==> config.mk <==
export PLATFORM = asap7
export DESIGN_NAME = mem_bus_ctrl
export DESIGN_NICKNAME = d
export VERILOG_FILES = /design/src/rtl/mem_bus_ctrl_pkg.sv /design/src/rtl/mem_bus_ctrl.sv
export SDC_FILE = /design/constraint.sdc
export NUM_CORES = 1
export LEC_CHECK = 0
export ABC_AREA = 1
export BUFFER_PORTS_ARGS = -buffer_cell BUFx2_ASAP7_75t_R
export CAP_MARGIN = 20
export CELL_PAD_IN_SITES_DETAIL_PLACEMENT = 0
export CELL_PAD_IN_SITES_GLOBAL_PLACEMENT = 1
export CORE_ASPECT_RATIO = 0.9
export CORE_UTILIZATION = 37
export CORNER = WC
export CTS_BUF_LIST = BUFx8_ASAP7_75t_R
export CTS_CLUSTER_SIZE = 14
export DETAILED_ROUTE_END_ITERATION = 10
export MAX_ROUTING_LAYER = M5
export PLACE_DENSITY = 0.91
export SYNTH_ARGS = -nofsm -noshare
export SYNTH_HDL_FRONTEND = slang
export SYNTH_SLANG_ARGS = --single-unit
==> constraint.sdc <==
# times in ps, capacitances in fF
create_clock -name clk -period 410 [get_ports clk]
set_clock_uncertainty 20 [all_clocks]
set_input_delay 0 -clock clk [delete_from_list [all_inputs] [get_ports clk]]
set_output_delay 0 -clock clk [all_outputs]
set_load 3 [all_outputs]
==> src/rtl/mem_bus_ctrl_pkg.sv <==
// Shared types and widths for the data-memory bus sequencer and the
// load/store alignment stage that feeds it.
package mem_bus_ctrl_pkg;

    localparam int MB_ADDR_W  = 32;
    localparam int MB_DATA_W  = 32;
    localparam int MB_BE_W    = 4;
    localparam int MB_TIMES_W = 2;
    localparam int MB_CNT_W   = 8;

    typedef enum logic [1:0] {
        MB_IDLE = 2'd0,
        MB_REQ  = 2'd1,
        MB_WAIT = 2'd2,
        MB_DONE = 2'd3
    } mb_state_e;

    // Counter increment that sticks at all-ones instead of wrapping.
    function automatic logic [MB_CNT_W-1:0] mb_sat_inc(input logic [MB_CNT_W-1:0] v);
        return (v == {MB_CNT_W{1'b1}}) ? v : v + 1'b1;
    endfunction

endpackage

==> src/rtl/mem_bus_ctrl.sv <==
// Turns alignment-stage beat requests into single-beat req/gnt/rvalid
// transactions, with a pipeline stall and a sticky timeout error.
module mem_bus_ctrl
    import mem_bus_ctrl_pkg::*;
#(
    parameter int TIMEOUT = 255
) (
    input  logic                  clk,
    input  logic                  res_n,
    input  logic                  write,
    input  logic [MB_TIMES_W-1:0] times_required,
    input  logic [MB_ADDR_W-1:0]  addr_post,
    input  logic [MB_BE_W-1:0]    data_be,
    input  logic [MB_DATA_W-1:0]  data_to_mem,
    output logic                  finished_once,
    output logic [MB_DATA_W-1:0]  data_from_mem,
    output logic                  stall,
    output logic                  bus_err,
    output logic                  mem_req,
    output logic                  mem_we,
    output logic [MB_ADDR_W-1:0]  mem_addr,
    output logic [MB_BE_W-1:0]    mem_be,
    output logic [MB_DATA_W-1:0]  mem_wdata,
    input  logic                  mem_gnt,
    input  logic                  mem_rvalid,
    input  logic [MB_DATA_W-1:0]  mem_rdata
);

    localparam logic [MB_CNT_W-1:0] TIMEOUT_C = MB_CNT_W'(TIMEOUT);

    mb_state_e              state_q, state_d;
    logic                   we_q, we_d;
    logic [MB_ADDR_W-1:0]   addr_q, addr_d;
    logic [MB_BE_W-1:0]     be_q, be_d;
    logic [MB_DATA_W-1:0]   wdata_q, wdata_d;
    logic [MB_DATA_W-1:0]   rdata_q, rdata_d;
    logic                   err_q, err_d;
    logic [MB_CNT_W-1:0]    cnt_q, cnt_d;
    logic                   timed_out;

    // The counter equals the number of cycles spent since mem_req rose, so a
    // response arriving exactly TIMEOUT cycles later is still accepted.
    assign timed_out = (cnt_q == TIMEOUT_C);

    always_ff @(posedge clk or negedge res_n) begin
        if (!res_n) begin
            state_q <= MB_IDLE;
            we_q    <= 1'b0;
            addr_q  <= '0;
            be_q    <= '0;
            wdata_q <= '0;
            rdata_q <= '0;
            err_q   <= 1'b0;
            cnt_q   <= '0;
        end else begin
            state_q <= state_d;
            we_q    <= we_d;
            addr_q  <= addr_d;
            be_q    <= be_d;
            wdata_q <= wdata_d;
            rdata_q <= rdata_d;
            err_q   <= err_d;
            cnt_q   <= cnt_d;
        end
    end

    always_comb begin
        state_d = state_q;
        we_d    = we_q;
        addr_d  = addr_q;
        be_d    = be_q;
        wdata_d = wdata_q;
        rdata_d = rdata_q;
        err_d   = err_q;
        cnt_d   = cnt_q;

        unique case (state_q)
            MB_IDLE: begin
                if (times_required != '0) begin
                    we_d    = write;
                    addr_d  = addr_post;
                    be_d    = data_be;
                    wdata_d = data_to_mem;
                    cnt_d   = '0;
                    state_d = MB_REQ;
                end
            end
            MB_REQ: begin
                cnt_d = mb_sat_inc(cnt_q);
                if (timed_out) begin
                    err_d   = 1'b1;
                    rdata_d = '0;
                    state_d = MB_DONE;
                end else if (mem_gnt) begin
                    state_d = MB_WAIT;
                end
            end
            MB_WAIT: begin
                cnt_d = mb_sat_inc(cnt_q);
                if (mem_rvalid) begin
                    if (!we_q) begin
                        rdata_d = mem_rdata;
                    end
                    state_d = MB_DONE;
                end else if (timed_out) begin
                    err_d   = 1'b1;
                    rdata_d = '0;
                    state_d = MB_DONE;
                end
            end
            MB_DONE: begin
                state_d = MB_IDLE;
            end
            default: begin
                state_d = MB_IDLE;
            end
        endcase
    end

    assign mem_req       = (state_q == MB_REQ);
    assign mem_we        = mem_req & we_q;
    assign mem_addr      = addr_q;
    assign mem_be        = be_q;
    assign mem_wdata     = wdata_q;
    assign finished_once = (state_q == MB_DONE);
    assign data_from_mem = rdata_q;
    assign bus_err       = err_q;
    assign stall         = (times_required != '0) || (state_q != MB_IDLE);

endmodule

==> flow_summary.yaml, run 1 <==
run_status:
  outcome: "complete, but fails checks"
  violations: "hold timing"
drt:
  ant_nets: 0
  wl_mm: 2.099
  wl_m4_um: 203
  routedWlPerCell_um: 1.585
  wl_m2_um: 722
  vias: 7302
  via_per_inst: 5.515
  drt_iter0_drc: 174
  wl_m3_mm: 1.049
  remaining_drc_errors: 0
  dr.pass1.iters: 4
cells_and_area:
  diodes: 0
  final_area_um2: 128.7
  drive_above_1_share_pct: 48.45
  fin_cells: 1324
  final_core_util_pct: 62.40
  syn_to_final_growth_pct: 64.32
  nets: 1326
clock_network:
  root_buffer: "BUFx8"
  clk_latency_ps: 81
  numClockSinks: 112
  htreeDepth: 3
  clockBufferDepth: 2
  cts_buffers: 9
  clk_pin_slew_ps: 31
  cts_tree: "built"
floorplanning:
  io_pins: 212
  die_x_um: 17.34
  die_h_um: 15.80
  dieArea_um2: 274.0
  core_area_um2: 206.3
  initial_core_util_pct: 37.97
  row_count: 50
sta:
  worst_hold_slack_ps: -0.5003
  hold_viol: 1
  setup_viol: 0
  maxSlewViolCount: 0
  worst_pin_slew_ps: 125.6
  slew_headroom_pct: 60.74
  rsz0062_at_grt: "true"
  max_clock_freq_mhz: 2468
  finalCriticalPeriod_ps: 405.1
  finalCritPeriodShare_pct: 98.81
setup_path:
  r2r-end: "mem_wdata[20]"
  r2r-start: "state_q[0]"
  crit_required_ps: 443
  setup.worst_path.class: "flip-flop to flip-flop"
  cp.arrival_ps: 438
  start_kind: "flip-flop"
  cp_top_family: "buffers and inverters"
  path_cells: "BUFx3, NAND2x2, NOR2x2, BUFx10, NOR2x1, AO21x1, BUFx2"
  r2r_slack_ps: 5
  cp-startpoint: "state_q[0]"
  crit_path_top_delay_cell: "DFFASRHQNx1"
  cp_num_buf_inv: 3
  end_kind: "flip-flop"
  path_max_fanout: 38
  max_stage_delay_ps: 95
  rr_worst_depth: 7
yosys:
  synth_comb_area_leader: "simple AND/OR/NAND/NOR gates"
  ys_seq_elements: 112
  synth_top_area_share_pct: 54.20
  synth-seq-area-share_pct: 54.20
  synth_cell_type_count: 24
  yosysWarnings: 1
  synthXorXnorAreaFrac_pct: 0.2047
  syn_avg_cell_area_um2: 0.1384
  yosys-top-cells-area: "DFFASRHQNx1 54%, NOR2x1 9.2%, INVx1 8.3%, AO21x1 7.8%, OAI21x1 6.7%"
  synth_compound_area_share_pct: 15.88
  synthAdderAreaFrac_pct: 0
  syn_area_um2: 78.34
  yosys.area_share.simple_pct: 17.81
  syn_inst: 566
  yosysTopAreaCell: "DFFASRHQNx1"
global_routing:
  grt_max_degree: 40
  overflow: 0
  grt_pass1_wl_mm: 3.100
  track_usage_pct: 11.31
  first_global_vias: 6722
placed_design:
  gp_congestion: 0.5884
  placed_cell_area_um2: 101.8
  dp_cells: 989
  dp_hpwl_mm: 1.352
  port_buffers: 211
power_and_ir_drop:
  leakagePower_nw: 1284
  ir_drop_mv: 4.632
  p_per_area_nw_per_um2: 12300
min_path:
  worstHoldStart: "mem_rdata[19]"
  hp-class: "input pin to flip-flop"
  min_to: "data_from_mem[19]"
  holdPathStages: 6
job:
  cap_violations: 0
==> through the flow <==
| stage | power [W] | TNS [ps] | setup WS, ps | hold WS (ps) |
|---|---|---|---|---|
| after global placement | 0.001269 | 0 | 8.490 | 9.668 |
| after CTS | 0.001546 | 0 | 5.224 | -61.77 |
| after detailed placement | 0.001277 | 0 | 2.277 | 9.320 |
| final | 0.001583 | 0 | 4.892 | -0.5003 |
| after floorplan | 0.001068 | 0 | 0.1513 | -48.25 |
| after global routing | 0.001644 | -6.276 | -3.168 | 0.1086 |
==> how the worst max path moves through the flow <==
stage,slack (ps),endpoint,cells after the start
2_1_floorplan,0.2,cnt_q[0],7
3_3_place_gp,8,cnt_q[4],6
3_5_place_dp,2,cnt_q[4],6
4_1_cts,5,mem_addr[12],7
5_1_grt,-3,mem_wdata[8],8
6_report,5,mem_wdata[20],7
==> worst reg2reg max path, delay by kind of cell, from the launching register on <==
kind,cells,stage delay (ps)
AO/OA/AOI/OAI,1,30
buffers and inverters,3,133
flip-flops,1,95
AND/OR/NAND/NOR,3,100
==> synthesized netlist by cell type <==
cell,count
INVx1,149
DFFASRHQNx1,112
NOR2x1,82
AO21x1,70
OAI21x1,45
OR3x1,34
BUFx2,14
NAND2x1,12
BUFx3,10
NAND3x1,7
AND2x2,5
AOI21x1,4
NAND2x2,4
NOR2x2,3
OA21x2,3
AND3x1,2
BUFx12f,2
INVx2,2
AOI22x1,1
BUFx6f,1
INVx4,1
OAI22x1,1
TIEHIx1,1
XOR2x2,1
==> power by group <==
part | total, W | switching, W | internal, W
clock | 0.000165 | 0.0000925 | 0.0000728
sequential | 0.000529 | 0.0000972 | 0.000432
combinational | 0.000888 | 0.000462 | 0.000425
==> state kept, by name (all words and copies together) (netlist names) <==
register       cells
data_from_mem     32
state_q            2
bus_err            1
mem_addr          32
we_q               1
mem_wdata         32
cnt_q              8
mem_be             4
==> placed cells by master, fill, tap and decap left out <==
master / n
OAI22x1: 1
INVx2: 2
INVx4: 2
NAND3x1: 7
NAND2x2: 4
BUFx12f: 2
AOI21x1: 4
BUFx5: 1
BUFx6f: 8
BUFx2: 536
OA21x2: 3
TIEHIx1: 112
AO21x1: 70
OR3x1: 34
NOR2x1: 81
BUFx10: 2
AND2x2: 5
NAND2x1: 12
AND3x1: 2
DFFASRHQNx1: 112
BUFx3: 7
NOR2x2: 4
INVx6: 1
AOI22x1: 1
INVx1: 150
XOR2x2: 1
CKINVDCx6p67: 1
BUFx8: 10
OAI21x1: 45
CKINVDCx5p33: 2
BUFx4f: 2
==> metal layers <==
metal,share of wire (%),vias up,GRT usage (%)
M7,0,-,-
M6,0,0,-
M5,5.9,0,3.250
M4,9.7,135,3.131
M3,50,487,17.85
M2,34,3796,18.31
M1,-,2884,-
==> cell families after synthesis <==
group	after synthesis
DFF	112
xor gates and xnor gates	1
buffers and inverters	179
other	1
and+or+nand+nor	149
AOI/OAI and AO/OA	124
==> layout make-up <==
class / count / area, um^2
Clock inverter: 6 / 1.239
Tie cell: 112 / 4.899
Multi-Input combinational cell: 274 / 26.61
Fill cell: 968 / 77.58
Tap cell: 100 / 2.916
Clock buffer: 10 / 1.750
Timing Repair Buffer: 558 / 42.14
Sequential cell: 112 / 42.46
Inverter: 152 / 6.721
==> what timing repair did <==
item,in CTS,in global routing
endpoints found under the setup margin,5,39
pin swaps,0,1
setup buffers,1,4
hold buffers,204,111
hold endpoints to repair,169,46
(Power assumes the default switching activity.)
==> inputs of run 2 (changes only) <==
--- a/config.mk
+++ b/config.mk
@@ -18,6 +18,7 @@
 export DETAILED_ROUTE_END_ITERATION = 10
 export MAX_ROUTING_LAYER = M5
 export PLACE_DENSITY = 0.91
+export RECOVER_POWER = 50
 export SYNTH_ARGS = -nofsm -noshare
 export SYNTH_HDL_FRONTEND = slang
 export SYNTH_SLANG_ARGS = --single-unit
==> flow_summary.yaml, run 2 (same netlist as run 1, synthesis figures left out) <==
min_path:
  holdPathStages: 6
  worstHoldStart: "mem_rdata[19]"
  hp-class: "input pin to flip-flop"
  min_to: "data_from_mem[19]"
clock_network:
  clockBufferDepth: 2
  root_buffer: "BUFx8"
  clk_latency_ps: 81
  cts_buffers: 9
  numClockSinks: 112
  htreeDepth: 3
  clk_pin_slew_ps: 31
  cts_tree: "built"
placed_design:
  gp_congestion: 0.5884
  dp_cells: 989
  dp_hpwl_mm: 1.352
  port_buffers: 211
  post-place-ws_ps: 2.277
floorplanning:
  row_count: 50
  initial_core_util_pct: 37.97
  io_pins: 212
  core_area_um2: 206.3
  die_x_um: 17.34
  dieArea_um2: 274.0
  die_h_um: 15.80
sta:
  slew_headroom_pct: 18.06
  hold_viol: 1
  worst_hold_slack_ps: -0.1161
  finalCriticalPeriod_ps: 405.1
  worst_pin_slew_ps: 262.2
  final.setup.tns_ps: 0
  max_clock_freq_mhz: 2468
  maxSlewViolCount: 0
  rsz0062_at_grt: "true"
  fin_ws_ps: 4.895
  finalCritPeriodShare_pct: 98.81
  setup_viol: 0
global_routing:
  grt_pass1_wl_mm: 3.100
  first_global_vias: 6722
  grt_max_degree: 40
  overflow: 0
  gr-usage-m3_pct: 17.85
  m4_usage_pct: 3.131
  track_usage_pct: 11.31
  busiest_layer: "M2"
  m2_usage_pct: 18.31
setup_path:
  path_cells: "BUFx3, NAND2x2, NOR2x2, BUFx10, NOR2x1, AO21x1, BUFx2"
  crit_path_top_delay_cell: "DFFASRHQNx1"
  rr_worst_depth: 7
  crit_required_ps: 443
  end_kind: "flip-flop"
  r2r-start: "state_q[0]"
  r2r-end: "mem_wdata[20]"
  r2r_slack_ps: 5
  cp_num_buf_inv: 3
  max_stage_delay_ps: 95
  start_kind: "flip-flop"
  path_max_fanout: 38
  cp.arrival_ps: 438
  cp_top_family: "buffers and inverters"
  setup.worst_path.class: "flip-flop to flip-flop"
power_and_ir_drop:
  leakagePower_nw: 1277
  power_w: 0.001582
  ir_drop_mv: 4.632
  p_per_area_nw_per_um2: 12320
drt:
  via_per_inst: 5.520
  wl_mm: 2.099
  wl_m4_um: 205
  ant_nets: 0
  drt_iter0_drc: 174
  wl_m2_um: 720
  routedWlPerCell_um: 1.585
  remaining_drc_errors: 0
  vias: 7308
  wl_m3_mm: 1.048
  dr.pass1.iters: 4
cells_and_area:
  fin_cells: 1324
  drive_above_1_share_pct: 48.45
  layout_common_cells: "541 x BUFx2, 150 x INVx1, 112 x DFFASRHQNx1, 112 x TIEHIx1, 81 x NOR2x1"
  nets: 1326
  layout_commonest_cell: "BUFx2"
  syn_to_final_growth_pct: 64.01
  diodes: 0
  final_core_util_pct: 62.28
run_status:
  outcome: "complete, but fails checks"
  violations: "hold timing"
job:
  cap_violations: 0
-- run 2: cell types whose count changed in the layout (fill, tap and decap cells not counted) --
cell    change
BUFx2       +5
BUFx6f      -2
BUFx3       -1
BUFx4f      -1
BUFx5       -1
-- run 2: layout make-up --
class	count	area [um^2]
clock buffer	10	1.750
tie	112	4.899
clock inverter	6	1.239
timing repair buffer	558	41.89
inverter	152	6.721
fill	969	77.83
multi-input combinational	274	26.61
tap	100	2.916
sequential	112	42.46
-- run 2: repair_timing --
action / 4_1_cts / 5_1_grt
pin swaps: 0 / 1
hold buffers: 204 / 111
setup buffers: 1 / 4
setup endpoints to repair: 5 / 39
endpoints found under the hold margin: 169 / 46
-- run 2: how the worst max path moves through the flow --
stage,from,to,slack [ps],cells past startpoint
floorplan,cnt_q[0],cnt_q[0],0.2,7
finish,state_q[0],mem_wdata[20],5,7
global placement,state_q[0],cnt_q[4],8,6
CTS,state_q[0],mem_addr[12],5,7
detailed placement,state_q[0],cnt_q[4],2,6
global route,state_q[0],mem_wdata[8],-3,8
-- run 2: through the flow --
| step | hold slack (ps) | instance area [um^2] |
|---|---|---|
| 2_1_floorplan | -48.25 | 83.19 |
| 3_3_place_gp | 9.668 | 101.8 |
| 3_5_place_dp | 9.320 | 101.8 |
| 4_1_cts | -61.77 | 119.8 |
| 5_1_grt | 0.1086 | 128.5 |
| 6_report | -0.1161 | 128.5 |
-- run 2: worst register-to-register path: cells and delay by family (launching register included) --
kind            cells  stage delay (ps)
compound gates      1               30
buf+inv             3              133
flops               1               95
simple gates        3              100
-- run 2: report_power, final --
group,total [W],switching [W],internal [W],leakage (nW)
Sequential,0.000529,0.0000972,0.000432,261
Clock,0.000165,0.0000924,0.0000728,43.0
Combinational,0.000888,0.000462,0.000425,973
-- run 2: routing by layer --
metal  share of wire (%)  vias up
M5                   5.9        0
M1                     -     2884
M4                   9.8      135
M7                     0        -
M6                     0        0
M2                    34     3795
M3                    50      494
==> inputs of run 3 (changes only) <==
==> constraint.sdc (replaced) <==
# times in ps, capacitances in fF
create_clock -name clk -period 410 [get_ports clk]
set_clock_uncertainty 20 [all_clocks]
set_input_delay 61.5 -clock clk [delete_from_list [all_inputs] [get_ports clk]]
set_output_delay 61.5 -clock clk [all_outputs]
set_load 3 [all_outputs]
==> flow_summary.yaml, run 3 (same netlist as run 1, synthesis figures left out) <==
sta:
  setup_viol: 3
  max_clock_freq_mhz: 2393
  finalCritPeriodShare_pct: 101.9
  finalCriticalPeriod_ps: 417.9
  maxSlewViolCount: 0
  rsz0062_at_grt: "true"
  fin_ws_ps: -7.911
  slew_headroom_pct: 20.59
  hold_viol: 0
  worst_pin_slew_ps: 254.1
run_status:
  violations: "setup timing"
  outcome: "complete, but fails checks"
cells_and_area:
  nets: 1093
  layout_commonest_cell: "BUFx2"
  drive_above_1_share_pct: 36.63
  syn_to_final_growth_pct: 42.03
  fin_cells: 1091
  layout_common_cells: "300 x BUFx2, 147 x INVx1, 112 x DFFASRHQNx1, 112 x TIEHIx1, 83 x NOR2x1"
  diodes: 0
  nFillCells: 1113
  final_area_um2: 111.3
  final_core_util_pct: 53.93
clock_network:
  clk_pin_slew_ps: 33
  clk_latency_ps: 81
  cts_buffers: 9
  clockBufferDepth: 2
  root_buffer: "BUFx8"
  cts_tree: "built"
  numClockSinks: 112
  htreeDepth: 3
power_and_ir_drop:
  ir_drop_mv: 4.061
  internal-power_w: 0.0008486
  power_w: 0.001467
  p_clk_share_pct: 11.2
  p_comb_share_pct: 52.9
  p_sw_w: 0.0006176
  leakagePower_nw: 1048
  p_per_area_nw_per_um2: 13190
  p_sw_share_pct: 42.09
  power_frac_seq_pct: 35.9
global_routing:
  grt_max_degree: 39
  m2_usage_pct: 17.87
  m4_usage_pct: 3.572
  first_global_vias: 5829
  gr-usage-m3_pct: 15.70
  overflow: 0
  grt_pass1_wl_mm: 2.857
  busiest_layer: "M2"
  track_usage_pct: 10.51
placed_design:
  port_buffers: 211
  dp_cells: 986
  gp_congestion: 0.6095
  dp_hpwl_mm: 1.360
  placed_cell_area_um2: 101.4
drt:
  routedWlPerCell_um: 1.679
  drt_iter0_drc: 122
  remaining_drc_errors: 0
  via_per_inst: 5.629
  wl_mm: 1.832
  ant_nets: 0
  dr.pass1.iters: 3
  vias: 6141
floorplanning:
  dieArea_um2: 274.0
  initial_core_util_pct: 37.97
  core_area_um2: 206.3
  io_pins: 212
  die_h_um: 15.80
  row_count: 50
  die_x_um: 17.34
setup_path:
  path_max_fanout: 4
  start_kind: "flip-flop"
  end_kind: "output pin"
  setup.worst_path.class: "flip-flop to output pin"
  crit_required_ps: 329
  cp.arrival_ps: 336
job:
  cap_violations: 0
min_path:
  hp-class: "input pin to flip-flop"
run 3: timing repair:
| action | CTS | global route |
|---|---|---|
| gates resized for setup | 13 | 9 |
| setup endpoints to repair | 9 | 78 |
| cloned | 0 | 2 |
| pin swaps | 3 | 2 |
| hold buffers | 72 | 3 |
| setup buffers | 7 | 5 |
| hold endpoints to repair | 102 | 5 |
run 3: final cells by class:
cell class,count,area [um^2],area share [%]
clock buffer,10,1.750,1.573
inverter,152,6.780,6.094
sequential,112,42.46,38.16
tap,100,2.916,2.621
multi-input combinational,275,26.75,24.05
timing repair buffer,324,24.67,22.17
clock inverter,6,1.035,0.9304
tie,112,4.899,4.403
run 3: stage by stage:
stage	setup WS, ps	hold slack [ps]	setup TNS, ps
after global placement	8.315	61.72	0
after global routing	-18.97	0.01767	-315.9
after detailed placement	-0.3962	62.43	-0.4878
final	-7.911	0.4425	-20.15
after floorplan	0.1513	13.25	0
after CTS	-11.46	0.3777	-32.48
run 3: per-layer routing:
| metal | routed length, um | up-vias |
|---|---|---|
| M1 | - | 2419 |
| M7 | 0 | - |
| M3 | 858 | 391 |
| M4 | 167 | 125 |
| M5 | 110 | 0 |
| M6 | 0 | 0 |
| M2 | 696 | 3206 |
run 3: path summary, 6_finish.rpt:
| path | from | to | slack, ps | cells after the start |
|---|---|---|---|---|
| worst max-delay path | state_q[1] | finished_once | -8 | 4 |
| worst min-delay path | mem_rdata[22] | data_from_mem[22] | 0.4 | 4 |
| worst max register to register | state_q[1] | data_from_mem[4] | 1 | 7 |
| worst min register to register | data_from_mem[8] | data_from_mem[8] | 61 | 1 |
| max in group asynchronous | res_n | mem_wdata[11] | 143 | 5 |
| min in group asynchronous | res_n | data_from_mem[20] | 38 | 4 |
run 3: critical path, stage by stage (launching register included):
cell	delay [ps]
DFFASRHQNx1	122
BUFx3	52
BUFx3	31
NOR2x1	17
BUFx3	33
run 3: power groups by stage:
stage	registers (W)	clock network, W	logic (W)
final	0.000527	0.000164	0.000776
after global routing	0.000536	0.000174	0.000816
after CTS	0.000529	0.000168	0.000766
after detailed placement	0.000534	0	0.000737
after global placement	0.000532	0	0.000731
after floorplan	0.000521	0	0.000548
